`src/rtl/crc_arbiter.sv`:
```
// -----------------------------------------------------------------------------
// crc_arbiter
//
// Round-robin front end that time-shares one bit-serial CRC32 engine
// (poly 0x04C11DB7, MSB first, zero init) between NUM_REQ requesters.
// One 32-bit message is accepted at a time. The FSM walks the engine through
// LOAD (clear/load strobe), ENG_LATENCY compute cycles and CAPTURE. It then
// presents the remainder together with the owner's index on a valid/ready
// response port.
//
// Ports
//   clk_i          clock, all state on the rising edge
//   rst_i          asynchronous, active-low reset
//   req_valid_i    per-requester request valid
//   req_data_i     packed messages, requester k on [32k+31:32k]
//   req_ready_o    one-hot grant, only ever non-zero in IDLE
//   resp_valid_o   result valid (held until resp_ready_i)
//   resp_data_o    CRC remainder
//   resp_id_o      index of the requester owning the result
//   resp_ready_i   consumer accepts the result
//   eng_clr_no     registered active-low engine clear/load strobe
//   eng_compute_o  registered engine compute enable
//   eng_message_o  registered message held toward the engine
//   eng_result_i   engine remainder
//   busy_o         high in every state except IDLE
//
// Build option
//   CRC_ARB_XOROUT_EN : when defined, the captured result is inverted
//                       (eng_result_i ^ 32'hFFFFFFFF); latency is unchanged.
// -----------------------------------------------------------------------------
module crc_arbiter #(
  parameter  int NUM_REQ     = 4,
  parameter  int ENG_LATENCY = 32,
  localparam int IDW         = $clog2(NUM_REQ)
) (
  input  logic                   clk_i,
  input  logic                   rst_i,
  input  logic [NUM_REQ-1:0]     req_valid_i,
  input  logic [32*NUM_REQ-1:0]  req_data_i,
  output logic [NUM_REQ-1:0]     req_ready_o,
  output logic                   resp_valid_o,
  output logic [31:0]            resp_data_o,
  output logic [IDW-1:0]         resp_id_o,
  input  logic                   resp_ready_i,
  output logic                   eng_clr_no,
  output logic                   eng_compute_o,
  output logic [31:0]            eng_message_o,
  input  logic [31:0]            eng_result_i,
  output logic                   busy_o
);

  // One extra bit so rr_ptr + offset cannot overflow before the wrap.
  localparam int         CW       = IDW + 1;
  localparam logic [5:0] CNT_LOAD = 6'(ENG_LATENCY - 1);

`ifdef CRC_ARB_XOROUT_EN
  localparam logic [31:0] XOR_OUT = 32'hFFFF_FFFF;
`else
  localparam logic [31:0] XOR_OUT = 32'h0000_0000;
`endif

  typedef enum logic [2:0] {
    S_IDLE    = 3'd0,
    S_LOAD    = 3'd1,
    S_COMPUTE = 3'd2,
    S_CAPTURE = 3'd3,
    S_RESP    = 3'd4
  } state_t;

  state_t         state_reg,      state_next;
  logic [IDW-1:0] rr_ptr_reg,     rr_ptr_next;
  logic [5:0]     cnt_reg,        cnt_next;
  logic [31:0]    msg_reg,        msg_next;
  logic [IDW-1:0] id_reg,         id_next;
  logic [31:0]    data_reg,       data_next;
  logic           resp_valid_reg, resp_valid_next;
  logic           clr_n_reg,      clr_n_next;
  logic           compute_reg,    compute_next;

  logic [31:0]    req_words [NUM_REQ];
  logic           grant_found;
  logic [IDW-1:0] grant_idx;
  logic [CW-1:0]  cand;
  logic           accept;

  // ---------------------------------------------------------------------------
  // Unpack messages and drive the one-hot ready vector.
  // ---------------------------------------------------------------------------
  generate
    for (genvar gi = 0; gi < NUM_REQ; gi++) begin : g_req
      assign req_words[gi]   = req_data_i[32*gi +: 32];
      assign req_ready_o[gi] = accept && (grant_idx == IDW'(gi));
    end
  endgenerate

  // ---------------------------------------------------------------------------
  // Round-robin search: walk offsets from the highest down to zero, so the
  // last hit (the smallest offset from rr_ptr) wins.
  // ---------------------------------------------------------------------------
  always_comb begin
    grant_found = 1'b0;
    grant_idx   = '0;
    cand        = '0;
    for (int i = NUM_REQ - 1; i >= 0; i--) begin
      cand = {1'b0, rr_ptr_reg} + CW'(i);
      if (cand >= CW'(NUM_REQ)) begin
        cand = cand - CW'(NUM_REQ);
      end
      if (req_valid_i[cand[IDW-1:0]]) begin
        grant_found = 1'b1;
        grant_idx   = cand[IDW-1:0];
      end
    end
  end

  // Ready is combinational on req_valid_i; gating with rst_i keeps it low
  // while the reset is held, even though the state already reads IDLE.
  assign accept = (state_reg == S_IDLE) && grant_found && rst_i;

  // ---------------------------------------------------------------------------
  // Next-state and datapath.
  // ---------------------------------------------------------------------------
  always_comb begin
    state_next  = state_reg;
    rr_ptr_next = rr_ptr_reg;
    cnt_next    = cnt_reg;
    msg_next    = msg_reg;
    id_next     = id_reg;
    data_next   = data_reg;

    case (state_reg)
      S_IDLE: begin
        if (accept) begin
          state_next  = S_LOAD;
          msg_next    = req_words[grant_idx];
          id_next     = grant_idx;
          rr_ptr_next = (grant_idx == IDW'(NUM_REQ - 1)) ? '0 : grant_idx + IDW'(1);
        end
      end
      S_LOAD: begin
        state_next = S_COMPUTE;
        cnt_next   = CNT_LOAD;
      end
      S_COMPUTE: begin
        // The counter is loaded with ENG_LATENCY-1, so reaching zero marks
        // the final compute cycle.
        if (cnt_reg == 6'd0) begin
          state_next = S_CAPTURE;
        end else begin
          cnt_next = cnt_reg - 6'd1;
        end
      end
      S_CAPTURE: begin
        state_next = S_RESP;
        data_next  = eng_result_i ^ XOR_OUT;
      end
      S_RESP: begin
        if (resp_ready_i) begin
          state_next = S_IDLE;
        end
      end
      default: begin
        state_next = S_IDLE;
      end
    endcase

    // Engine controls and response valid are registered, so decode them from
    // the state being entered.
    clr_n_next      = (state_next != S_LOAD);
    compute_next    = (state_next == S_COMPUTE);
    resp_valid_next = (state_next == S_RESP);
  end

  // ---------------------------------------------------------------------------
  // State registers. clr_n resets low so the engine is held cleared while
  // the system is in reset.
  // ---------------------------------------------------------------------------
  always_ff @(posedge clk_i or negedge rst_i) begin
    if (!rst_i) begin
      state_reg      <= S_IDLE;
      rr_ptr_reg     <= '0;
      cnt_reg        <= '0;
      msg_reg        <= '0;
      id_reg         <= '0;
      data_reg       <= '0;
      resp_valid_reg <= 1'b0;
      clr_n_reg      <= 1'b0;
      compute_reg    <= 1'b0;
    end else begin
      state_reg      <= state_next;
      rr_ptr_reg     <= rr_ptr_next;
      cnt_reg        <= cnt_next;
      msg_reg        <= msg_next;
      id_reg         <= id_next;
      data_reg       <= data_next;
      resp_valid_reg <= resp_valid_next;
      clr_n_reg      <= clr_n_next;
      compute_reg    <= compute_next;
    end
  end

  assign resp_valid_o  = resp_valid_reg;
  assign resp_data_o   = data_reg;
  assign resp_id_o     = id_reg;
  assign eng_clr_no    = clr_n_reg;
  assign eng_compute_o = compute_reg;
  assign eng_message_o = msg_reg;
  assign busy_o        = (state_reg != S_IDLE);

endmodule

```
`config.mk`:
```
export PLATFORM = asap7
export DESIGN_NAME = crc_arbiter
export DESIGN_NICKNAME = d
export VERILOG_FILES = /design/src/rtl/crc_arbiter.sv
export SDC_FILE = /design/constraint.sdc
export NUM_CORES = 1
export LEC_CHECK = 0
export BUFFER_PORTS_ARGS = -buffer_cell BUFx2_ASAP7_75t_R
export CAP_MARGIN = 20
export CORE_UTILIZATION = 35
export CORNER = WC
export CTS_CLUSTER_SIZE = 30
export DETAILED_ROUTE_END_ITERATION = 16
export PLACE_DENSITY_LB_ADDON = 0.15
export SYNTH_ARGS = -nofsm -noshare
export SYNTH_HDL_FRONTEND = slang
export SYNTH_SLANG_ARGS = --single-unit
```
`constraint.sdc`:
```
# times in ps, capacitances in fF
create_clock -name clk_i -period 620 [get_ports clk_i]
set_input_delay 62 -clock clk_i [delete_from_list [all_inputs] [get_ports clk_i]]
set_output_delay 62 -clock clk_i [all_outputs]
set_load 0.5 [all_outputs]
```
== Yosys cells after proc, flatten, opt, wreduce, memory -nomap -nowiden ==
Cells that the tools add are included.

* Add/subtract/negate cells: 9
* $lt $le $gt $ge: 9
* Equality and inequality tests: 11
* Muxes and demuxes: 30
* Bitwise logic cells: 1
* Reductions and logical operators: 13

{| class="wikitable"
|+ Operators with widths
! cell !! count
|-
| $bmux W32 S2 || 1
|-
| $mux W32 || 2
|-
| $mux W2 || 9
|-
| $pmux W3 S5 || 1
|-
| $ge A3 B3 Y1 const B || 4
|-
| $lt A2 B3 Y1 const B || 4
|-
| $pmux W6 S2 || 1
|-
| $eq A3 B2 Y1 const B || 3
|-
| $mux W3 || 3
|-
| $bmux W1 S2 || 4
|-
| $mux W1 || 8
|-
| $sub A2 B1 Y2 const B || 4
|-
| $add A2 B2 Y3 const B || 2
|-
| $eq A3 B3 Y1 const B || 2
|-
| $logic_and A1 B1 Y1 || 6
|-
| $logic_not A6 Y1 || 1
|-
| $mux W6 || 1
|-
| $sub A6 B1 Y6 const B || 1
|-
| $eq A2 B2 Y1 const B || 2
|-
| $reduce_and A2 Y1 || 2
|-
| $add A2 B1 Y3 const B || 1
|-
| $eq A3 B1 Y1 const B || 1
|-
| $ge A2 B3 Y1 const B || 1
|-
| $logic_not A3 Y1 || 1
|-
| other kinds (8) || 8
|}

* Register bits: 80
* Input bits: 167
* Output and inout bits: 74

== Longest topological paths before layout ==
Gate-level depths: netlist (run 1).

* Depth after elaboration: 14
* Depth in mapped cells: 8

== Least setup slack after synthesis (run 1) ==
Ideal clock, no wire load.

* Path type: reg-to-reg
* Start: register rr_ptr_reg[1]
* End: register rr_ptr_reg[1]
* Setup time: 34.2 ps
* Arrival time: 411.5 ps
* Required time: 585.8 ps
* Path slack: 174.3 ps
* Stages on the path, launching flop included: 9
* Buffers on the path: 3
* Period minus slack after synthesis: 445.7 ps
* Path through: DFFASRHQNx1 BUFx6f AND3x1 AO221x1 BUFx6f OR3x2 BUFx6f XNOR2x2 OA21x2

* Word-level cells in the longest chain between the ends: 12

{| class="wikitable"
|+ Ends and longest elaborated chain
! item !! RTL line !! RTL
|-
| start: declaration || 71 || <nowiki>logic [IDW-1:0] rr_ptr_reg, rr_ptr_next;</nowiki>
|-
| start signal: assignment || 191 || <nowiki>rr_ptr_reg <= rr_ptr_next;</nowiki>
|-
| branches (longest 12 deep; another with $add A2 B2 Y3) || -- ||
|}

Parallel ways; which one is timed is not known. The select of a mux whose other input is x is not followed.
A chain may end at the register's enable or synchronous reset.

== Worst setup path after layout (run 1) ==
* Start: register rr_ptr_reg[1]
* End: output port req_ready_o[0]

* Word-level cells in the longest chain between the ends: 12

{| class="wikitable"
|+ Ends and longest elaborated chain
! item !! RTL line !! RTL
|-
| $add A2 B2 Y3 || 105 || <nowiki>cand = {1'b0, rr_ptr_reg} + CW'(i);</nowiki>
|-
| $ge A3 B3 Y1 or $sub A2 B1 Y2 (tied branches) || 106, 107 ||
|-
| $mux W2 || 106 || <nowiki>if (cand >= CW'(NUM_REQ)) begin</nowiki>
|-
| $bmux W1 S2 || 109 || <nowiki>if (req_valid_i[cand[IDW-1:0]]) begin</nowiki>
|-
| $mux W1 (not written as such) || 109 ||
|-
| $mux W1 (4 in series) || 109 ||
|-
| $logic_and A1 B1 Y1 (2 in series) || 118 || <nowiki>assign accept = (state_reg == S_IDLE) && grant_found && rst_i;</nowiki>
|-
| $logic_and A1 B1 Y1 (*) || 92 || <nowiki>assign req_ready_o[gi] = accept && (grant_idx == IDW'(gi));</nowiki>
|-
| end: declaration || 40 || <nowiki>output logic [NUM_REQ-1:0] req_ready_o,</nowiki>
|}

Every way passes the cells marked *; elsewhere a longest branch is shown, timed or not. The select of a mux whose other input is x is not followed.

==> results.sh, run 1 <==
export IMPL_outcome="complete, no violations"
export IMPL_layout_cells_most_common="BUFx2"
export IMPL_antenna_cells=0
export IMPL_grt_max_degree=79
export IMPL_grt_setup_unrepaired="false"
export IMPL_max_stage_delay_ps=123
export IMPL_yosys_warnings=1
export IMPL_finClkSkew_ps=7.06
export IMPL_fmax_mhz=1670
export IMPL_drc=0
export IMPL_m4WireLength_um=281
export IMPL_clkLatencyLatePin_ps=96
export IMPL_ys_flop_type="DFFASRHQNx1"
export IMPL_wl_m2_um=931
export IMPL_final_cell_mix="BUFx2 (290), INVx1 (83), DFFASRHQNx1 (79), TIEHIx1 (79), AND2x2 (69)"
export IMPL_layout_setup_ws_ps=21.1
export IMPL_dp_slack_ps=68.4
export IMPL_htree_num_levels=3
export IMPL_final_nets=1123
export IMPL_start_util_pct=35.9
export IMPL_place_congestion=0.540
export IMPL_finalSetupTns_ps=0
export IMPL_routed_wl_um=2360
export IMPL_drive_gt1_share_pct=50.2
export IMPL_dp_hpwl_um=1720
export IMPL_synth_top_cell_by_area="DFFASRHQNx1"
export IMPL_dp_cells=1021
export IMPL_fp_dieH_um=17.5
export IMPL_multi_input_area_um2=44.6
export IMPL_worstSetupPathType="register to output port"
export IMPL_synth_seq_cells=79
export IMPL_crit_path_top_delay_cell="DFFASRHQNx1"
export IMPL_end_kind="output port"
export IMPL_syn_inst=632
export IMPL_cp_data_required_time_ps=558
export IMPL_cts_buffers_inserted=9
export IMPL_first_global_vias=6905
export IMPL_wl_per_cell_um=2.20
export IMPL_stdcell_count=1073
export IMPL_grt_pass1_wl_um=3550
export IMPL_syn2layout_area_growth_pct=30.8
export IMPL_core_um2=233
export IMPL_worstSetupStartpointType="register"
export IMPL_cp_max_fo=29
export IMPL_syn_avg_cell_area_um2=0.132
export IMPL_clockRootBuffer="BUFx4"
export IMPL_finalSetupViolations=0
export IMPL_hold_violations=0
export IMPL_first_pass_iters=4
export IMPL_avgViaCountPerCell=6.93
export IMPL_finalPower_uw=706
export IMPL_pin_count=241
export IMPL_cp_data_arrival_time_ps=537
export IMPL_vias=7437
export IMPL_cts_sinks=79
export IMPL_ys_seq_area_share_pct=35.8
export IMPL_drt_iter0_drc=191
export IMPL_max_vdd_ir_drop_v=0.00192
export IMPL_synth_cell_area_um2=83.6
export IMPL_gr_usage_all_layers_pct=9.12
export IMPL_regArea_um2=29.9
export IMPL_clk_path_buf_depth=2
export IMPL_gr_total_overflow=0
export IMPL_dieWidth_um=17.5
export IMPL_worst_pin_slew_ps=218
export IMPL_wl_m3_um=1020
export IMPL_synthTopCellsByArea="DFFASRHQNx1 (36%), AND4x1 (8.2%), AND2x2 (7.2%), AOI221x1 (4.6%), BUFx2 (4.6%)"
export IMPL_synthArstFlopShare_pct=100
export IMPL_portBuffers=240
export IMPL_fillers=1277
export IMPL_max_cap_viol_count=0
export IMPL_p_leak_uw=1.11
export IMPL_die_area_um2=305
export IMPL_post_route_period_util_pct=96.6
export IMPL_slew_viol_final=0
export IMPL_path_clk_slew_ps=41
export IMPL_row_count=56
export IMPL_period_needed_ps=599
export IMPL_cts_tree="built"
export IMPL_p_per_area_nw_per_um2=6460
export IMPL_postRouteAntennaNets=0
export IMPL_hold_path_class="input pin to async pin"
export IMPL_relSlewSlack_pct=32.0
export IMPL_ys_types=28
export IMPL_netlist_area_leader_share_pct=35.8
export IMPL_path_cells="AND2x2, AO21x2, AO221x2, BUFx6f, AND3x1, BUFx2"
layer usage:
metal  GRT usage (%)  part of all wire (%)  vias to the layer above
M1                 -                     -                     2850
M2              21.7                    39                     3972
M3              16.6                    43                      488
M4              3.30                    12                      123
M5              3.48                   5.3                        4
M6                 0                     0                        0
M7                 0                     0                        -
through the flow:
| step | hold WS, ps | util (%) | instance area [um2] |
|---|---|---|---|
| after detailed placement | 63.8 | 45.0 | 105 |
| final | 6.24 | 47.0 | 109 |
| after floorplan | 33.8 | - | 87.0 |
| after CTS | 4.20 | 46.9 | 109 |
| after global placement | 64.1 | 45.0 | 105 |
| after global routing | 0.470 | 47.0 | 109 |
repair_timing:
action                                  4_1_cts  5_1_grt
hold endpoints to repair                     32        0
pin swaps                                     0        1
hold buffers                                 33        0
gates cloned                                  0        1
setup buffers                                 2        0
resized for setup                             2        3
endpoints found under the setup margin        4        4
worst max-delay path, delay by kind of cell (launching register included):
| family | cells | cell delay (ps) |
|---|---|---|
| flip-flops | 1 | 123 |
| AND/OR/NAND/NOR | 2 | 83 |
| buffers and inverters | 2 | 79 |
| AO/OA/AOI/OAI | 2 | 149 |
power by group:
part | leakage [uW] | internal [uW] | total (uW) | switching [uW]
registers | 0.184 | 190 | 218 | 28.5
logic | 0.893 | 209 | 411 | 201
clock network | 0.0279 | 30.8 | 76.3 | 45.5
total | 1.11 | 429 | 706 | 275
synthesized netlist by cell type (9+ instances only):
cell type,count
OR4x1,34
BUFx2,53
AOI221x1,19
AND2x2,69
OA31x2,15
AO21x1,41
DFFASRHQNx1,79
AND4x1,67
OAI21x1,19
AO222x2,18
INVx1,85
OA211x2,29
NAND2x1,9
NOR2x1,31
OA21x2,24
AND3x1,13
worst paths after layout:
kind | from | endpoint | slack, ps | cells past startpoint
worst max register to register | rr_ptr_reg[1] | eng_message_o[16] | 106 | 6
max in group asynchronous | rst_i | eng_message_o[15] | 506 | 3
min in group clk_i | eng_result_i[13] | resp_data_o[13] | 15 | 3
worst min-delay path | rst_i | resp_data_o[30] | 6 | 3
worst max-delay path | rr_ptr_reg[1] | req_ready_o[0] | 21 | 6
worst min register to register | resp_id_o[0] | resp_id_o[0] | 83 | 1
cell type report:
cell class | count | area share [%]
Multi-Input combinational cell | 401 | 40.8
Sequential cell | 79 | 27.4
Timing Repair Buffer | 300 | 20.5
Inverter | 86 | 3.48
Tie cell | 79 | 3.16
Tap cell | 112 | 2.99
Clock buffer | 11 | 1.09
Clock inverter | 5 | 0.627
kinds of logic (layout without fill, tap and decap cells):
kind of cell | after synthesis | after routing | synth area share (%)
flops | 79 | 79 | 35.8
other cells | 1 | 79 | 0.0523
xor+xnor | 2 | 2 | 0.384
buf+inv | 152 | 402 | 11.0
simple gates | 227 | 227 | 25.6
compound gates | 171 | 172 | 27.2
(Power assumes the default switching activity.)
==> run 2: changes to the inputs <==
--- a/config.mk
+++ b/config.mk
@@ -5,6 +5,7 @@
 export SDC_FILE = /design/constraint.sdc
 export NUM_CORES = 1
 export LEC_CHECK = 0
+export ABC_AREA = 1
 export BUFFER_PORTS_ARGS = -buffer_cell BUFx2_ASAP7_75t_R
 export CAP_MARGIN = 20
 export CORE_UTILIZATION = 35
==> run 2 against run 1 <==
Against the previous run:
- sequential share of layout area down 1.7 points
- clock skew up 0.52 ps
- non-clock buffer count up 50
- clock power up 3.0%
- hold slack worse by 1.1 ps
- synthesized cell count up 6.6%
- synthesized area up 0.87%
- global-route usage down 0.090 points
- largest cell class unchanged
==> results.sh, run 2 <==
export IMPL_pin_count=241
export IMPL_post_route_period_util_pct=97.6
export IMPL_max_vdd_ir_drop_v=0.00294
export IMPL_wl_m2_um=821
export IMPL_core_um2=238
export IMPL_final_nets=1235
export IMPL_hold_path_class="input pin to register"
export IMPL_place_congestion=0.546
export IMPL_wl_per_cell_um=1.91
export IMPL_startpoint="rr_ptr_reg[0]"
export IMPL_antenna_cells=0
export IMPL_clkLatencyLatePin_ps=96
export IMPL_dp_hpwl_um=1710
export IMPL_worstSetupStartpointType="register"
export IMPL_hold_violations=0
export IMPL_cp_data_required_time_ps=558
export IMPL_row_count=57
export IMPL_r2r_end="eng_message_o[31]"
export IMPL_crit_path_top_delay_cell="DFFASRHQNx1"
export IMPL_end_kind="output port"
export IMPL_synth_cell_area_um2=84.3
export IMPL_grt_max_degree=40
export IMPL_outcome="complete, no violations"
export IMPL_r2r_slack_ps=24
export IMPL_cts_tree="built"
export IMPL_die_area_um2=307
export IMPL_path_cells="BUFx3, NAND2x1, NAND2x2, NOR2x1, NOR2x1, AOI21x1, NAND2x2, NAND2x2, NOR2x1, AND2x2, BUFx3"
export IMPL_p_per_area_nw_per_um2=9280
export IMPL_drt_iter0_drc=113
export IMPL_max_stage_delay_ps=115
export IMPL_htree_num_levels=3
export IMPL_fmax_mhz=1650
export IMPL_synth_top_cell_by_area="DFFASRHQNx1"
export IMPL_synthArstFlopShare_pct=100
export IMPL_hold_depth=3
export IMPL_ys_flop_type="DFFASRHQNx1"
export IMPL_clk_path_buf_depth=2
export IMPL_period_needed_ps=605
export IMPL_final_cell_mix="BUFx2 (326), INVx1 (148), AOI21x1 (88)"
export IMPL_layout_cells_most_common="BUFx2"
export IMPL_cp_data_arrival_time_ps=543
export IMPL_drc=0
export IMPL_ys_types=27
export IMPL_routed_wl_um=2270
export IMPL_postRouteAntennaNets=0
export IMPL_first_global_vias=7139
export IMPL_finalSetupViolations=0
export IMPL_wl_m3_um=1050
export IMPL_vias=7112
export IMPL_drive_gt1_share_pct=38.7
export IMPL_p_leak_uw=1.09
export IMPL_max_cap_viol_count=0
export IMPL_syn_inst=674
export IMPL_relSlewSlack_pct=29.5
export IMPL_path_clk_slew_ps=42
export IMPL_cts_sinks=79
export IMPL_worstSetupPathType="register to output port"
export IMPL_gr_total_overflow=0
export IMPL_r2r_cells=11
export IMPL_avgViaCountPerCell=5.99
export IMPL_worst_pin_slew_ps=225
export IMPL_ys_seq_area_share_pct=35.5
export IMPL_gr_usage_all_layers_pct=9.03
export IMPL_slew_viol_final=0
export IMPL_grt_pass1_wl_um=3510
export IMPL_m4WireLength_um=240
export IMPL_grt_setup_unrepaired="true"
export IMPL_r2r_start="rr_ptr_reg[0]"
export IMPL_syn2layout_area_growth_pct=38.2
export IMPL_placed_area_um2=107
export IMPL_first_pass_iters=3
export IMPL_portBuffers=240
export IMPL_postLayoutCellArea_um2=116
export IMPL_finClkSkew_ps=7.57
export IMPL_cts_buffers_inserted=9
export IMPL_dp_cells=1086
export IMPL_hold_start="req_data_i[0]"
export IMPL_ys_top_cells_by_count="INVx1 (151), AOI21x1 (88), NOR2x1 (84)"
export IMPL_yosys_warnings=1
export IMPL_cp_max_fo=6
export IMPL_syn_avg_cell_area_um2=0.125
export IMPL_start_util_pct=35.5
export IMPL_fp_dieH_um=17.5
export IMPL_dieWidth_um=17.5
export IMPL_netlist_area_leader_share_pct=35.5
export IMPL_synthTopCellsByArea="DFFASRHQNx1 (36%), AOI21x1 (12%), NAND3x1 (8.9%), NOR2x1 (8.7%), INVx1 (7.8%)"
export IMPL_synth_seq_cells=79
export IMPL_yosysMostFrequentCell="INVx1"
export IMPL_stdcell_count=1187
export IMPL_clockRootBuffer="BUFx4"
export IMPL_hold_end="eng_message_o[0]"
## run 2: where the power goes
group | internal, uW | total [uW] | switching [uW]
sequential | 204 | 239 | 34.7
combinational | 325 | 764 | 438
clock | 30.6 | 78.6 | 47.9
total | 560 | 1080 | 520
## run 2: routing by layer
layer  vias to the layer above  global-route usage [%]  part of all wire, %
M7                           -                       0                    0
M6                           0                       0                    0
M5                           0                    4.16                  7.2
M4                         142                    2.93                   11
M3                         406                    17.7                   46
M2                        3745                    19.7                   36
M1                        2819                       -                    -
## run 2: layout make-up
type / instances / area, um2
fillers: 1381 / 121
flip-flops and latches: 79 / 29.9
multi-input cells: 396 / 44.4
clock inverters: 6 / 0.816
repair buffers: 350 / 26.6
clock buffers: 10 / 1.12
well taps: 114 / 3.32
tie cells: 79 / 3.46
inverters: 153 / 6.84
## run 2: worst max-delay path: cells and delay by family, from the launching register on
kind	cells	cell delay, ps
AO/OA/AOI/OAI	1	33
flip-flops	1	115
AND/OR/NAND/NOR	8	220
buffers and inverters	2	77
## run 2: timing repair
| action | in CTS | in global routing |
|---|---|---|
| cloned | 2 | 0 |
| setup endpoints to repair | 4 | 36 |
| hold buffers | 59 | 1 |
| setup buffers | 11 | 12 |
| endpoints found under the hold margin | 65 | 1 |
| pin swaps | 9 | 11 |
| gates resized for setup | 16 | 16 |
## run 2: kinds of logic after synthesis
kind of cell,Yosys count,share of synthesized area [%]
buf+inv,198,12.4
xor+xnor,2,0.380
flops,79,35.5
compound gates,194,25.2
simple gates,200,26.5
other cells,1,0.0519
## run 2: how the worst max path moves through the flow
| stage | to | slack (ps) | depth (start not counted) |
|---|---|---|---|
| floorplan | req_ready_o[3] | 84 | 11 |
| global placement | eng_message_o[27] | 41 | 11 |
| detailed placement | req_ready_o[3] | 38 | 10 |
| CTS | req_ready_o[1] | 4 | 11 |
| global route | req_ready_o[1] | -13 | 11 |
| finish | req_ready_o[3] | 15 | 11 |
## run 2: per-stage QoR
step	hold slack, ps	utilization [%]	total power, uW	setup slack, ps	TNS, ps
3_3_place_gp	80.3	45.1	944	41.2	0
3_5_place_dp	81.5	45.1	946	37.9	0
6_report	5.10	49.0	1080	15.0	0
4_1_cts	0.199	48.4	1070	3.55	0
2_1_floorplan	33.8	-	807	84.0	0
5_1_grt	0.0389	49.0	1140	-13.2	-27.9
==> run 3: changes to the inputs <==
--- a/config.mk
+++ b/config.mk
@@ -12,7 +12,6 @@
 export CORNER = WC
 export CTS_CLUSTER_SIZE = 30
 export DETAILED_ROUTE_END_ITERATION = 16
-export PLACE_DENSITY_LB_ADDON = 0.15
 export SYNTH_ARGS = -nofsm -noshare
 export SYNTH_HDL_FRONTEND = slang
 export SYNTH_SLANG_ARGS = --single-unit
==> constraint.sdc (replaced) <==
# times in ps, capacitances in fF
create_clock -name clk_i -period 651 [get_ports clk_i]
set_input_delay 65.1 -clock clk_i [delete_from_list [all_inputs] [get_ports clk_i]]
set_output_delay 65.1 -clock clk_i [all_outputs]
set_load 0.5 [all_outputs]
==> run 3 against run 2 <==
Against the previous run:
- design area shrank 1.5%
- register-to-register slack better by 20 ps
- sequential power fell by 5%
- via count decreased by 1.6%
- global-route usage is 0.23 points lower
- sequential share of layout area up 0.38 points
- combinational power decreased by 8.5%
- hold slack better by 0.63 ps
- critical path type unchanged
- largest cell class unchanged
==> results.sh, run 3 (synthesis results as in run 2) <==
export IMPL_outcome="complete, no violations"
export IMPL_p_switching_uw=482
export IMPL_highest_layer="M5"
export IMPL_row_count=57
export IMPL_drc=0
export IMPL_core_um2=238
export IMPL_startpoint="rr_ptr_reg[0]"
export IMPL_r2r_slack_ps=44
export IMPL_routed_wl_um=2200
export IMPL_grt_max_degree=49
export IMPL_dp_hpwl_um=1670
export IMPL_p_per_area_nw_per_um2=8730
export IMPL_place_congestion=0.543
export IMPL_worstSetupPathType="register to output port"
export IMPL_finalSetupViolations=0
export IMPL_grt_setup_unrepaired="true"
export IMPL_drt_iter0_drc=131
export IMPL_first_pass_iters=3
export IMPL_end_kind="output port"
export IMPL_slew_viol_final=0
export IMPL_postLayoutCellArea_um2=115
export IMPL_power_internal_uw=520
export IMPL_regArea_um2=29.9
export IMPL_final_cell_mix="BUFx2 (322), INVx1 (149), AOI21x1 (88)"
export IMPL_placed_area_um2=107
export IMPL_cts_sinks=79
export IMPL_max_cap_viol_count=0
export IMPL_r2r_cells=12
export IMPL_cts_buffers_inserted=9
export IMPL_clkLatencyLatePin_ps=95
export IMPL_vias=6995
export IMPL_drive_gt1_share_pct=37.5
export IMPL_seqPwrFrac_pct=22.7
export IMPL_antenna_cells=0
export IMPL_fp_dieH_um=17.5
export IMPL_period_needed_ps=629
export IMPL_switching_share_pct=48.0
export IMPL_avgViaCountPerCell=5.95
export IMPL_p_leak_uw=1.05
export IMPL_final_nets=1224
export IMPL_worstSetupStartpointType="register"
export IMPL_layout_cells_most_common="BUFx2"
export IMPL_dp_slack_ps=45.2
export IMPL_power_frac_clock_pct=7.5
export IMPL_cp_data_arrival_time_ps=564
export IMPL_worst_pin_slew_ps=224
export IMPL_layout_setup_ws_ps=22.4
export IMPL_cp_data_required_time_ps=586
export IMPL_fmax_mhz=1590
export IMPL_path_clk_slew_ps=41
export IMPL_postRouteAntennaNets=0
export IMPL_first_global_vias=6824
export IMPL_post_route_period_util_pct=96.6
export IMPL_syn2layout_area_growth_pct=36.2
export IMPL_portBuffers=240
export IMPL_dieWidth_um=17.5
export IMPL_post_route_util_pct=48.3
export IMPL_finClkSkew_ps=7.33
export IMPL_wl_m2_um=828
export IMPL_fillers=1335
export IMPL_r2r_end="eng_message_o[1]"
export IMPL_start_util_pct=35.5
export IMPL_wl_m3_um=976
export IMPL_gr_usage_all_layers_pct=8.81
export IMPL_pin_count=241
export IMPL_multi_input_area_um2=43.9
export IMPL_crit_end="req_ready_o[3]"
export IMPL_m4WireLength_um=295
export IMPL_power_frac_comb_pct=69.7
export IMPL_hold_violations=0
export IMPL_r2r_start="rr_ptr_reg[0]"
export IMPL_grt_pass1_wl_um=3460
export IMPL_clockRootBuffer="BUFx4"
export IMPL_cts_tree="built"
export IMPL_clk_path_buf_depth=2
export IMPL_wl_per_cell_um=1.87
export IMPL_die_area_um2=307
export IMPL_finalPower_uw=1000
export IMPL_cp_max_fo=6
export IMPL_max_vdd_ir_drop_v=0.00261
export IMPL_relSlewSlack_pct=29.8
export IMPL_htree_num_levels=3
export IMPL_gr_total_overflow=0
export IMPL_hold_path_class="input pin to register"
run 3: changes by cell type in the layout (fill, tap and decap cells not counted), sizes merged:
cell | previous run | this run
BUF | 360 | 350
INV | 158 | 157
run 3: worst min path at each step:
stage | cells past startpoint | slack, ps | startpoint | endpoint
after floorplan | 0 | 37 | rst_i | cnt_reg[0]
after global placement | 1 | 73 | rst_i | resp_data_o[22]
after detailed placement | 1 | 73 | rst_i | resp_data_o[22]
after CTS | 3 | 0.2 | req_data_i[19] | eng_message_o[19]
after global routing | 3 | 0.3 | req_data_i[7] | eng_message_o[7]
final | 3 | 6 | req_data_i[5] | eng_message_o[5]
run 3: power groups by stage:
stage	Combinational [uW]	Sequential, uW	Clock [uW]
after floorplan	542	226	0
after global placement	660	231	0
after detailed placement	662	232	0
after CTS	695	228	77.7
after global routing	741	231	81.2
final	699	228	75.5
run 3: stage by stage:
stage	cells	TNS [ps]	hold WS (ps)
4_1_cts	1165	0	0.189
6_report	1176	0	5.73
2_1_floorplan	752	0	36.9
3_5_place_dp	1084	0	73.3
3_3_place_gp	1084	0	72.9
5_1_grt	1176	-6.16	0.270
run 3: per-layer routing:
metal | track usage [%] | vias to the layer above
M7 | 0 | -
M6 | 0 | 0
M5 | 2.64 | 0
M4 | 4.40 | 105
M3 | 16.4 | 428
M2 | 20.0 | 3665
M1 | - | 2797
run 3: what timing repair did:
item                                    CTS  global route
setup buffers                             8             9
gates cloned                              2             0
hold buffers                             55             2
pin swaps                                 3             5
endpoints found under the setup margin    3             8
endpoints found under the hold margin    54             2
resized for setup                        10             5
run 3: worst max-delay path: stages (launching register included):
cell,delay (ps)
DFFASRHQNx1,113
BUFx6f,43
AND2x2,40
OAI21x1,33
INVx1,22
NOR2x1,24
OAI21x1,30
NAND2x2,30
NAND2x2,25
BUFx12f,32
NOR2x1,16
AND2x2,33
BUFx2,27
run 3: area by class of cell:
class	count	share of cell area, %
multi-input cells	396	38.3
flip-flops and latches	79	26.1
repair buffers	339	22.1
inverters	153	5.89
tie cells	79	3.01
well taps	114	2.90
clock buffers	11	1.13
clock inverters	5	0.584
